==> src/rtl/vga_raster_scanner.sv <==
// vga_raster_scanner: 640x480 VGA raster timing with 1-based pixel coordinates and registered sync/DE/RGB.
// Define VGA_FRAME_TICK_EN to generate frame_tick; otherwise frame_tick is tied to 0.
module vga_raster_scanner #(
    parameter int unsigned H_ACTIVE = 640,
    parameter int unsigned H_FP     = 16,
    parameter int unsigned H_SYNC   = 96,
    parameter int unsigned H_BP     = 48,
    parameter int unsigned V_ACTIVE = 480,
    parameter int unsigned V_FP     = 10,
    parameter int unsigned V_SYNC   = 2,
    parameter int unsigned V_BP     = 33
) (
    input  logic        CLOCK_25,
    input  logic        reset_n,
    output logic [11:0] x,
    output logic [11:0] y,
    input  logic [2:0]  color,
    output logic        vga_hsync,
    output logic        vga_vsync,
    output logic [2:0]  vga_rgb,
    output logic        vga_de,
    output logic        frame_tick
);
    localparam logic [11:0] HA     = 12'(H_ACTIVE);
    localparam logic [11:0] HS_BEG = 12'(H_ACTIVE + H_FP);
    localparam logic [11:0] HS_END = 12'(H_ACTIVE + H_FP + H_SYNC);
    localparam logic [11:0] H_LAST = 12'(H_ACTIVE + H_FP + H_SYNC + H_BP - 1);
    localparam logic [11:0] VA     = 12'(V_ACTIVE);
    localparam logic [11:0] VS_BEG = 12'(V_ACTIVE + V_FP);
    localparam logic [11:0] VS_END = 12'(V_ACTIVE + V_FP + V_SYNC);
    localparam logic [11:0] V_LAST = 12'(V_ACTIVE + V_FP + V_SYNC + V_BP - 1);

    logic [1:0]  rst_sync_q;
    logic        rst_sync_n;
    logic [11:0] h_cnt_q, h_cnt_d, v_cnt_q, v_cnt_d;
    logic        active, hsync_d, vsync_d;
    logic        hsync_q, vsync_q, de_q;
    logic [2:0]  rgb_q;

    // Reset asserts immediately but releases two edges later to avoid metastable deassertion.
    always_ff @(posedge CLOCK_25 or negedge reset_n) begin
        if (!reset_n) rst_sync_q <= 2'b00;
        else          rst_sync_q <= {rst_sync_q[0], 1'b1};
    end

    assign rst_sync_n = rst_sync_q[1];

    always_comb begin
        h_cnt_d = (h_cnt_q == H_LAST) ? 12'd0 : h_cnt_q + 12'd1;
        v_cnt_d = (h_cnt_q != H_LAST) ? v_cnt_q : (v_cnt_q == V_LAST) ? 12'd0 : v_cnt_q + 12'd1;
        active  = (h_cnt_q < HA) && (v_cnt_q < VA);
        x       = active ? h_cnt_q + 12'd1 : 12'd0;
        y       = active ? v_cnt_q + 12'd1 : 12'd0;
        hsync_d = !((h_cnt_q >= HS_BEG) && (h_cnt_q < HS_END));
        vsync_d = !((v_cnt_q >= VS_BEG) && (v_cnt_q < VS_END));
    end

    always_ff @(posedge CLOCK_25 or negedge rst_sync_n) begin
        if (!rst_sync_n) begin
            h_cnt_q <= 12'd0;
            v_cnt_q <= 12'd0;
            hsync_q <= 1'b1;
            vsync_q <= 1'b1;
            de_q    <= 1'b0;
            rgb_q   <= 3'd0;
        end else begin
            h_cnt_q <= h_cnt_d;
            v_cnt_q <= v_cnt_d;
            hsync_q <= hsync_d;
            vsync_q <= vsync_d;
            de_q    <= active;
            rgb_q   <= active ? color : 3'd0;
        end
    end

    assign vga_hsync = hsync_q;
    assign vga_vsync = vsync_q;
    assign vga_de    = de_q;
    assign vga_rgb   = rgb_q;

`ifdef VGA_FRAME_TICK_EN
    logic tick_q;

    // Counter at (H_ACTIVE, V_ACTIVE-1) means the outputs show the first blanking pixel next edge.
    always_ff @(posedge CLOCK_25 or negedge rst_sync_n) begin
        if (!rst_sync_n) tick_q <= 1'b0;
        else             tick_q <= (h_cnt_q == HA) && (v_cnt_q == VA - 12'd1);
    end

    assign frame_tick = tick_q;
`else
    assign frame_tick = 1'b0;
`endif
endmodule
==> config.mk <==
export PLATFORM = asap7
export DESIGN_NAME = vga_raster_scanner
export DESIGN_NICKNAME = d
export VERILOG_FILES = /design/src/rtl/vga_raster_scanner.sv
export SDC_FILE = /design/constraint.sdc
export NUM_CORES = 1
export LEC_CHECK = 0
export ABC_AREA = 0
export BUFFER_PORTS_ARGS = -buffer_cell BUFx2_ASAP7_75t_R
export CAP_MARGIN = 30
export CORE_UTILIZATION = 35
export CORNER = TC
export CTS_BUF_LIST = BUFx4_ASAP7_75t_R BUFx8_ASAP7_75t_R BUFx16f_ASAP7_75t_R
export CTS_CLUSTER_SIZE = 14
export DETAILED_ROUTE_END_ITERATION = 16
export GPL_TIMING_DRIVEN = 1
export PLACE_DENSITY = 0.64
export SETUP_SLACK_MARGIN = 5.0
export SYNTH_ARGS = -nofsm -noshare
export SYNTH_HDL_FRONTEND = slang
export SYNTH_SLANG_ARGS = --single-unit
==> constraint.sdc <==
# times in ps, capacitances in fF
create_clock -name CLOCK_25 -period 530 [get_ports CLOCK_25]
set_input_delay 26.5 -clock CLOCK_25 [delete_from_list [all_inputs] [get_ports CLOCK_25]]
set_output_delay 26.5 -clock CLOCK_25 [all_outputs]
set_load 5 [all_outputs]
# ---- Word-level counts from Yosys, hierarchy flattened
# Index checks and enable logic that the tools add are counted.
# Widths: inputs -> output; s select.
dict set report totals {
  inputBits 5
  register_bits 32
}
dict set report classes {
  add_sub_neg 2
  mux 5
  reduce_logical 5
  eq_ne 3
  magnitude_cmp 6
}
# op count
set ops {}
lappend ops {{$mux 12} 4}
lappend ops {{$add 12x1->12 const B} 2}
lappend ops {{$eq 12x10->1 const B} 2}
lappend ops {{$lt 12x10->1 const B} 2}
lappend ops {{$lt 12x9->1 const B} 2}
lappend ops {{$ge 12x10->1 const B} 1}
lappend ops {{$ge 12x9->1 const B} 1}
lappend ops {{$ne 12x10->1 const B} 1}
lappend ops {{$logic_and 1x1->1} 3}
lappend ops {{$mux 3} 1}
lappend ops {{$logic_not 1->1} 2}

# ---- Longest topological paths before layout
# Gate-level depths: netlist of run 1.
dict set report depth {
  depth_word 3
  depth_mapped 7
}

# ---- Worst setup path after synthesis of run 1
# OpenSTA, ideal clock, no wires.
dict set report synth_timing {
  kind {register to register}
  startpoint {register h_cnt_q[0]}
  endpoint {register v_cnt_q[3]}
  arrival_time_ps 283.3
  stages_incl_launch_ff 7
  period_less_slack_ps 311.4
  path_slack_ps 218.6
  cell_sequence {DFFASRHQNx1 -> OR5x1 -> OR5x1 -> BUFx6f -> AO31x2 -> OR3x1 -> OAI21x1}
}
dict set report synth_between {
  elab_chain_cells 1
}
# element line
set synth_lines {}
lappend synth_lines {{start, declared} 35} ;# logic [11:0] h_cnt_q, h_cnt_d, v_cnt_q, v_cnt_d;
lappend synth_lines {{start signal, assigned} 67} ;# h_cnt_q <= h_cnt_d;
lappend synth_lines {{$ne 12x10->1} 50} ;# v_cnt_d = (h_cnt_q != H_LAST) ? v_cnt_q : (v_cnt_q == V_LAST) ? 12'd0 : v_cnt_q + 12'd1;
lappend synth_lines {{end signal, assigned} 68} ;# v_cnt_q <= v_cnt_d;
lappend synth_lines {{end, declared} 35}
# No other way between the ends.
# A chain may end at the register's enable or synchronous reset.

# ---- Worst setup path in the final report of run 1
dict set report layout_timing {
  startpoint {register v_cnt_q[5]}
  endpoint {output port y[8]}
}
dict set report layout_between {
  elab_chain_cells 3
  elab_cells_between_ends 4
  cone_classes {add/sub (1); order compare (1); mux (1); reduce/logical (1)}
}
# element line
set layout_lines {}
lappend layout_lines {{$lt 12x9->1} 51} ;# active = (h_cnt_q < HA) && (v_cnt_q < VA);
lappend layout_lines {{$logic_and 1x1->1} 51}
lappend layout_lines {{$mux 12 (*)} 53} ;# y = active ? v_cnt_q + 12'd1 : 12'd0;
lappend layout_lines {{end, declared} 16} ;# output logic [11:0] y,
# Every way passes the cells marked *; elsewhere a longest branch is shown, timed or not.

==> results of run 1 <==
## timing repair
action | in CTS | in global routing
setup endpoints to repair | 0 | 0
endpoints found under the hold margin | 5 | 0
hold buffers | 6 | 0
## layer usage
layer	part of all wire, %	vias to the layer above
M3	48	83
M7	0	-
M5	3.4	0
M1	-	634
M2	39	870
M6	0	0
M4	9.0	22
## placed cells by master, fill, tap and decap left out, drive strengths merged
| master | netlist | layout |
|---|---|---|
| AND2 | 19 | 19 |
| AND3 | 9 | 9 |
| AND4 | 5 | 5 |
| AO21 | 1 | 1 |
| AO31 | 1 | 1 |
| AOI21 | 4 | 4 |
| AOI22 | 1 | 1 |
| BUF | 14 | 44 |
| DFFASRHQN | 32 | 32 |
| INV | 17 | 17 |
| NAND2 | 5 | 5 |
| NAND3 | 1 | 1 |
| NOR2 | 6 | 6 |
| OA21 | 1 | 1 |
| OA211 | 1 | 1 |
| OAI21 | 8 | 8 |
| OR2 | 4 | 4 |
| OR3 | 11 | 11 |
| OR4 | 7 | 7 |
| OR5 | 3 | 3 |
| TIEHI | 1 | 33 |
| TIELO | 1 | 6 |
| XNOR2 | 5 | 5 |
| XOR2 | 10 | 10 |
## power groups by stage
stage               clock [mW]  combinational, mW  sequential [mW]
CTS                     0.0538            0.00740           0.0462
global route            0.0558            0.00794           0.0462
detailed placement           0            0.00665           0.0475
finish                  0.0531            0.00746           0.0462
global placement             0            0.00663           0.0475
floorplan                    0            0.00601           0.0475
## cell families after synthesis
logic type             Yosys count  synth area share, %
other                            2                0.347
XOR/XNOR                        15                 9.55
AO/OA/AOI/OAI                   17                 8.28
buffers and inverters           31                 7.93
flip-flops                      32                 48.2
AND/OR/NAND/NOR                 70                 25.7
## tightest hold or removal path: stages
cell and delay [ps]:
BUFx2 13, BUFx2 16, BUFx2 16, BUFx2 18
## sequential cells by signal, indices dropped and copies added, names as in the netlist
signal,count
vga_hsync,1
v_cnt_q,12
rst_sync_q,2
h_cnt_q,12
vga_rgb,3
vga_vsync,1
vga_de,1
## area by class of cell
| cell class | instances | area (sq um) | area share, % |
|---|---|---|---|
| Tie cell | 39 | 1.71 | 5.52 |
| Clock buffer | 8 | 0.889 | 2.88 |
| Timing Repair Buffer | 36 | 2.64 | 8.55 |
| Tap cell | 62 | 1.81 | 5.85 |
| Inverter | 17 | 0.744 | 2.41 |
| Sequential cell | 32 | 12.1 | 39.3 |
| Multi-Input combinational cell | 102 | 11.0 | 35.5 |
## stage by stage
step	util, %	area (sq um)	power (mW)	std cells
detailed placement	41.9	29.6	0.0542	282
global route	43.8	30.9	0.110	296
global placement	41.9	29.6	0.0541	282
CTS	43.8	30.9	0.107	296
finish	43.8	30.9	0.107	296
floorplan	-	26.8	0.0535	204
## worst paths after layout
path / from / end / slack (ps) / depth (start not counted)
setup / recovery: v_cnt_q[5] / y[8] / 108 / 6
hold / removal: reset_n / rst_sync_q[1] / 6 / 4
setup reg to reg: h_cnt_q[0] / v_cnt_q[11] / 176 / 4
hold reg to reg: rst_sync_q[0] / rst_sync_q[1] / 48 / 1
max in group asynchronous: rst_sync_q[1] / vga_vsync / 372 / 2
min in group CLOCK_25: color[2] / vga_rgb[2] / 8 / 3
==> results by group, run 1 <==
Outcome
  • Status: finished, final reports clean

Clock network
  • CTS Buf Count: 5
  • Htree depth: 2
  • Clock root cell: BUFx4
  • Post-CTS Setup Inserts: 0
  • Clock transition at the registers of the reported paths: approximately 20 ps
  • Post_cts resized: 0
  • Worst skew pair latency: 54 ps
  • CTS tree: done
  • Total clock sinks: 32
  • CTS max path bufs: 2

Synthesis
  • Yosys top cell area share: 48.2%
  • Ys flop type: DFFASRHQNx1
  • Post-synthesis cell type count: 27
  • Largest cells by area after synthesis: DFFASRHQNx1, AND2x2, XOR2x2
  • Most common cell in the netlist: DFFASRHQNx1
  • Register area share after synthesis: approximately 48%
  • Async S/R FF share, synth: 100%
  • Synth top cells by count: DFFASRHQNx1, AND2x2, INVx1
  • Mean Syn Cell Area: approximately 0.15 sq um
  • Synth Instances: about 170
  • #FFs+latches synth: 32
  • Synthesized area: between 20 and 30 sq um
  • Area leader, netlist: DFFASRHQNx1
  • Yosys Warn Count: 1

GRT
  • Gr ovfl total: 0
  • M2 Track Usage GR: between 10% and 20%
  • M3 usage: 8.77%
  • Largest net degree at the start of global routing: 24
  • Gr busiest metal: M2
  • GR Util M4: 1.91%
  • GRT Util Overall: 4.76%
  • First-pass GRT wire length: 672 um
  • Vias in the first global route: 1474

STA
  • Final hold vios: 0
  • Slew headroom: a little over half
  • Skew final: 3.82 ps
  • Hold slack: 5.69 ps
  • Final period utilization: 79.6%
  • Final setup viols: 0
  • Setup TNS: 0 ps
  • Actual slew at the worst max-slew pin: 149 ps
  • Highest Clock Rate: roughly 2400 MHz
  • Unrepaired setup endpoints after global routing: false
  • Final Max Slew Viols: 0
  • Tmin final: roughly 420 ps
  • Worst setup margin: 108 ps

Drt
  • WL M2: 162 um
  • Final wirelength: 412 um
  • Drt first-iter violations: 24
  • DR WL/cell: ~1.4 um
  • DR WL M3: between 150 and 200 um
  • Vias per inst: 5.44
  • First-pass iteration count of the detailed router: 3
  • M4 WL: 37 um
  • Post-DRT Antenna Nets: 0
  • # DRC: 0
  • Vias: around 1600

Placed design
  • Dpl ws: approximately 170 ps
  • Count of input and output buffers: 29
  • Dpl hpwl: 314 um
  • Gpl congestion: 0.536

Cells and area
  • Filler cell count: 387
  • Ant. Diodes: 0
  • Layout cell share with drive strength beyond 1: 36.8%
  • Synthesis-to-layout area growth: 22.6%
  • Final-stage net count: ~240

Power
  • Flop pwr share: between 40% and 50%
  • Net Sw Power: 0.0290 mW
  • Pint: 0.0777 mW
  • Comb power frac: about 7.0%
  • VDD IR max: 0.919 mV
  • Clk network pwr share: 49.7%
  • Power per Cell Area: around 3500 nW/um^2
  • Leak: approximately 25 nW
  • Sw Share: between 20% and 30%

Floorplan
  • Row count: 31
  • Core area: 70.5 sq um
  • Die Y: about 10 um
  • DIE WIDTH: 10.5 um
  • Num ports: 36
  • Die area: between 100 and 150 sq um
  • Initial Util: 35.7%

Setup path
  • Sequence of cells on the critical path: OR4x1 -> AND4x1 -> AND4x1 -> INVx1 -> AOI21x1 -> BUFx2
  • Required time of the critical path: 503 ps
  • Critical path buffer and inverter count: 2
  • Top cell by count, worst path: AND4x1
  • Worst-path fanout max: 22
  • WP data arrival: 395 ps
  • Critical path's largest stage delay: 93 ps
  • Crit path launch type: flip-flop
  • Crit end category: output pin
  • Worst-path cell with the longest stage delay: AND4x1
  • Cell family with most CP delay: simple AND/OR/NAND/NOR gates
  • Kind of critical path: flip-flop to output pin

Min path
  • Tightest Hold Check Type: input port to async pin

Job
  • Maxcap violations: 0
(Power assumes the default switching activity.)
==> inputs of run 2 (changes only) <==
- PLACE_DENSITY: 0.64 -> 0.66
- clock period: 530 -> 375 ps (I/O delays scaled with it)
==> run 2 against run 1 <==
  * Worst setup slack worse by 94 ps
  * Die area stayed put
  * Sequential share of layout area is 1.9 points lower
  * Global-route usage is 0.26 points higher
  * Non-clock buffer count is 18 higher
  * Hold slack better by 6.9 ps
  * Flip-flop and latch count stayed put
  * Via count is 4.5% higher
  * First-iteration DRC count is 54% lower
  * Highest routed layer unchanged
==> results by group, run 2 (synthesized netlist as in run 1, its figures left out) <==
GRT
  • First-pass GRT wire length: 719 um
  • Vias in the first global route: 1588
  • Gr ovfl total: 0
  • GRT Util Overall: 5.03%
  • Largest net degree at the start of global routing: 16

Setup path
  • R2R Path End: v_cnt_q[11]
  • Sequence of cells on the critical path: OR4x1 -> AND4x1 -> AND4x2 -> BUFx6f -> AND3x1 -> BUFx2
  • Reg2Reg Setup Slack: 36 ps
  • Critical path buffer and inverter count: 2
  • Worst-path cell with the longest stage delay: DFFASRHQNx1
  • Cell family with most CP delay: simple AND/OR/NAND/NOR gates
  • Crit path to: x[9]
  • Required time of the critical path: between 300 and 400 ps
  • WP depth: 6
  • WP data arrival: roughly 340 ps
  • Worst-path fanout max: 15
  • Crit path from: v_cnt_q[6]
  • Crit path launch type: flip-flop
  • R2R Path Start: h_cnt_q[1]
  • Depth of the most critical reg-to-reg path: 4
  • Crit end category: output pin
  • Critical path's largest stage delay: ~73 ps
  • Kind of critical path: flip-flop to output pin

Floorplan
  • DIE WIDTH: between 10 and 15 um
  • Initial Util: 35.7%
  • Core area: between 70 and 80 sq um
  • Die area: 110 sq um
  • Row count: 31
  • Die Y: 10.5 um
  • Num ports: 36

Clock network
  • CTS tree: done
  • CTS max path bufs: 2
  • Clock root cell: BUFx4
  • Total clock sinks: 32
  • Htree depth: 2
  • CTS Buf Count: 5
  • Clock transition at the registers of the reported paths: 21 ps
  • Worst skew pair latency: 54 ps

Placed design
  • Dpl hpwl: between 300 and 400 um
  • Count of input and output buffers: 29
  • Gpl congestion: 0.508

Cells and area
  • Layout cell share with drive strength beyond 1: approximately two fifths
  • Commonest non-fill, non-tap cell in the layout: BUFx2
  • Ant. Diodes: 0
  • Synthesis-to-layout area growth: 28.8%
  • Most frequent cells in the layout: BUFx2, TIEHIx1, DFFASRHQNx1
  • Final-stage net count: around 260

Power
  • VDD IR max: about 1.4 mV
  • Sw Share: between 20% and 30%
  • Leak: 28.0 nW
  • Net Sw Power: 0.0409 mW
  • Flop pwr share: 43.2%
  • Pint: 0.110 mW
  • Comb power frac: 7.6%
  • Clk network pwr share: about half
  • Power per Cell Area: 4650 nW/um^2

STA
  • Final period utilization: a little over nine tenths
  • Final setup viols: 0
  • Unrepaired setup endpoints after global routing: false
  • Actual slew at the worst max-slew pin: around 110 ps
  • Highest Clock Rate: about 2800 MHz
  • Hold slack: 12.6 ps
  • Final hold vios: 0
  • Setup TNS: 0 ps
  • Slew headroom: roughly two thirds
  • Skew final: between 3 and 4 ps
  • Tmin final: 361 ps
  • Final Max Slew Viols: 0

Drt
  • # DRC: 0
  • DR WL/cell: 1.38 um
  • Final wirelength: around 430 um
  • Post-DRT Antenna Nets: 0
  • First-pass iteration count of the detailed router: 3
  • Vias per inst: 5.37
  • Drt first-iter violations: 11
  • Vias: 1682

Min path
  • Tightest Hold Check Type: input port to async pin

Job
  • Maxcap violations: 0

Outcome
  • Status: finished, final reports clean
==> run 2: cell type report <==
type                            count  area, sq um
Timing Repair Buffer               54         4.21
Clock buffer                        7        0.860
Fill cell                         386         38.1
Multi-Input combinational cell    102         11.0
Inverter                           17        0.744
Tie cell                           39         1.71
Sequential cell                    32         12.1
Tap cell                           62         1.81
==> run 2: how the worst min path moves through the flow <==
stage,start,cells after the start,to,slack (ps)
floorplan,reset_n,0,rst_sync_q[0],-2
global placement,reset_n,1,rst_sync_q[0],11
detailed placement,reset_n,1,rst_sync_q[0],11
CTS,reset_n,5,rst_sync_q[1],12
global route,reset_n,5,rst_sync_q[0],13
finish,reset_n,5,rst_sync_q[0],13
==> run 2: power by group through the flow <==
stage / Sequential (mW) / Combinational, mW / Clock (mW)
after floorplan: 0.0672 / 0.00849 / 0
after global placement: 0.0672 / 0.00959 / 0
after detailed placement: 0.0672 / 0.00968 / 0
after CTS: 0.0653 / 0.0114 / 0.0757
after global routing: 0.0652 / 0.0123 / 0.0781
final: 0.0653 / 0.0115 / 0.0742
==> run 2: repair_timing <==
action,in CTS,in global routing
setup endpoints to repair,13,11
endpoints found under the hold margin,5,0
hold buffers,10,0
setup buffers,2,5
gates resized for setup,1,0
==> run 2: metal layers <==
metal	vias up	GRT usage (%)	routed length, um	part of all wire, %
M7	-	0	0	0
M5	0	1.84	18	4.2
M3	76	9.57	203	47
M2	914	11.1	175	40
M6	0	0	0	0
M4	23	2.17	36	8.3
M1	669	-	-	-
==> run 2: worst reg2reg max path: stages, from the launching register on <==
cell         delay, ps
DFFASRHQNx1         77
OR5x1               66
OR5x1               79
OR5x1               62
XOR2x2              37
==> run 2: per-stage QoR <==
step                utilization, %  cells  setup slack [ps]  total power [mW]  instance area [sq um]
finish                        46.0    313              14.4             0.151                   32.4
global route                  46.0    313              5.54             0.156                   32.4
CTS                           45.4    308              3.54             0.152                   32.0
detailed placement            42.9    289              41.1            0.0768                   30.2
global placement              42.9    289              46.2            0.0767                   30.2
floorplan                        -    204              63.6            0.0757                   26.8
==> inputs of run 3 (changes only) <==
- PLACE_DENSITY: 0.66 -> 0.64
- clock period: 375 -> 460 ps (I/O delays scaled with it)
==> run 3 against run 2 <==
  * Sequential share of layout area grew 2.2 points
  * Sequential power is 19% lower
  * Wire length fell by 2.5%
  * Combinational power decreased by 26%
  * Worst setup slack gained 29 ps
  * Clock-buffer cell count fell by 1
  * Global-route usage about the same
  * Highest routed layer unchanged
==> results by group, run 3 (synthesized netlist as in run 1, its figures left out) <==
Outcome
  • Status: finished, final reports clean

Cells and area
  • Final-stage net count: 238
  • Area of the multi-input gates: around 11 sq um
  • Most frequent cells in the layout: BUFx2, TIEHIx1, DFFASRHQNx1
  • Ant. Diodes: 0
  • Commonest non-fill, non-tap cell in the layout: BUFx2
  • Synthesis-to-layout area growth: 21.8%
  • Filler cell count: 371
  • Storage cell area: 12.1 sq um
  • Layout cell share with drive strength beyond 1: between 30 and 40%

Clock network
  • CTS max path bufs: 2
  • Worst skew pair latency: 54 ps
  • CTS tree: done
  • Total clock sinks: 32
  • Clock transition at the registers of the reported paths: 20 ps
  • Clock root cell: BUFx4
  • Post_cts resized: 0
  • Htree depth: 2
  • CTS Buf Count: 5

Setup path
  • Crit path launch type: flip-flop
  • Required time of the critical path: approximately 440 ps
  • WP data arrival: 393 ps
  • Depth of the most critical reg-to-reg path: 4
  • Reg2Reg Setup Slack: around 100 ps
  • Kind of critical path: flip-flop to output pin
  • Crit end category: output pin
  • Worst-path fanout max: 22
  • R2R Path Start: h_cnt_q[0]
  • R2R Path End: v_cnt_q[11]

STA
  • Setup TNS: 0 ps
  • Skew final: 3.17 ps
  • Hold slack: 2.83 ps
  • Unrepaired setup endpoints after global routing: false
  • Final hold vios: 0
  • Final setup viols: 0
  • Slew headroom: around 54%
  • Final Max Slew Viols: 0
  • Final period utilization: 90.5%
  • Worst setup margin: 43.7 ps
  • Tmin final: 416 ps
  • Highest Clock Rate: about 2400 MHz
  • Actual slew at the worst max-slew pin: 146 ps

Floorplan
  • Num ports: 36
  • Die Y: 10.5 um
  • Initial Util: 35.7%
  • DIE WIDTH: 10.5 um
  • Die area: around 110 sq um
  • Row count: 31
  • Core area: 70.5 sq um

GRT
  • Largest net degree at the start of global routing: 23
  • GRT Util Overall: between 5 and 6%
  • Gr ovfl total: 0
  • Vias in the first global route: 1556
  • First-pass GRT wire length: about 700 um

Min path
  • Tightest Hold Check Type: input port to async pin

Placed design
  • Count of input and output buffers: 29
  • Dpl ws: between 100 and 150 ps
  • Dpl hpwl: 314 um
  • Gpl congestion: 0.519

Power
  • Power per Cell Area: ~3700 nW/um^2
  • Leak: 24.4 nW
  • Total power: 0.112 mW
  • VDD IR max: 1.43 mV

Drt
  • DR WL/cell: 1.43 um
  • First-pass iteration count of the detailed router: 2
  • Post-DRT Antenna Nets: 0
  • # DRC: 0
  • Vias per inst: 5.45
  • Vias: 1609
  • Drt first-iter violations: 27
  • Final wirelength: approximately 420 um

Job
  • Maxcap violations: 0
-- run 3: cell types whose count changed in the layout (fill, tap and decap cells not counted), sizes merged --
| cell | change |
|---|---|
| BUF | -19 |
| INV | +1 |
-- run 3: worst max-delay path, stage by stage, from the launching register on --
cell	delay [ps]
DFFASRHQNx1	85
OR4x1	38
AND4x1	35
AND4x1	91
INVx1	36
AOI21x1	20
BUFx2	31
-- run 3: how the worst max path moves through the flow --
stage                          start         end  cells after the start
after floorplan           h_cnt_q[0]  v_cnt_q[3]                      6
after global placement    v_cnt_q[5]        y[8]                      6
after detailed placement  v_cnt_q[5]        y[8]                      6
after CTS                 v_cnt_q[5]        y[8]                      6
after global routing      v_cnt_q[5]        y[8]                      6
final                     v_cnt_q[5]        y[8]                      6
-- run 3: per-layer routing --
layer	vias to the layer above	wire length (um)	track usage (%)	part of all wire (%)
M7	-	0	0	0
M2	890	174	11.5	41
M5	0	17	1.95	4.0
M6	0	0	0	0
M3	65	200	9.65	47
M4	21	30	1.76	7.1
M1	633	-	-	-
-- run 3: power breakdown --
| part | internal, mW | total (mW) | switching (mW) |
|---|---|---|---|
| logic | 0.00204 | 0.00856 | 0.00650 |
| registers | 0.0530 | 0.0532 | 0.000184 |
| clock network | 0.0240 | 0.0503 | 0.0263 |
| total | 0.0791 | 0.112 | 0.0330 |
-- run 3: what timing repair did --
action / 4_1_cts / 5_1_grt
hold buffers: 6 / 0
endpoints found under the hold margin: 5 / 0
setup buffers: 0 / 0
-- run 3: final cells by class --
cell class	instances	area share, %
Clock buffer	6	2.00
Clock inverter	1	0.190
Inverter	17	2.43
Multi-Input combinational cell	102	35.8
Sequential cell	32	39.6
Tap cell	62	5.90
Tie cell	39	5.56
Timing Repair Buffer	36	8.61
-- run 3: per-stage QoR --
step	cell area (sq um)	util (%)	cells
floorplan	26.8	-	204
global placement	29.6	41.9	282
finish	30.7	43.5	295
global route	30.7	43.5	295
detailed placement	29.6	41.9	282
CTS	30.7	43.5	295
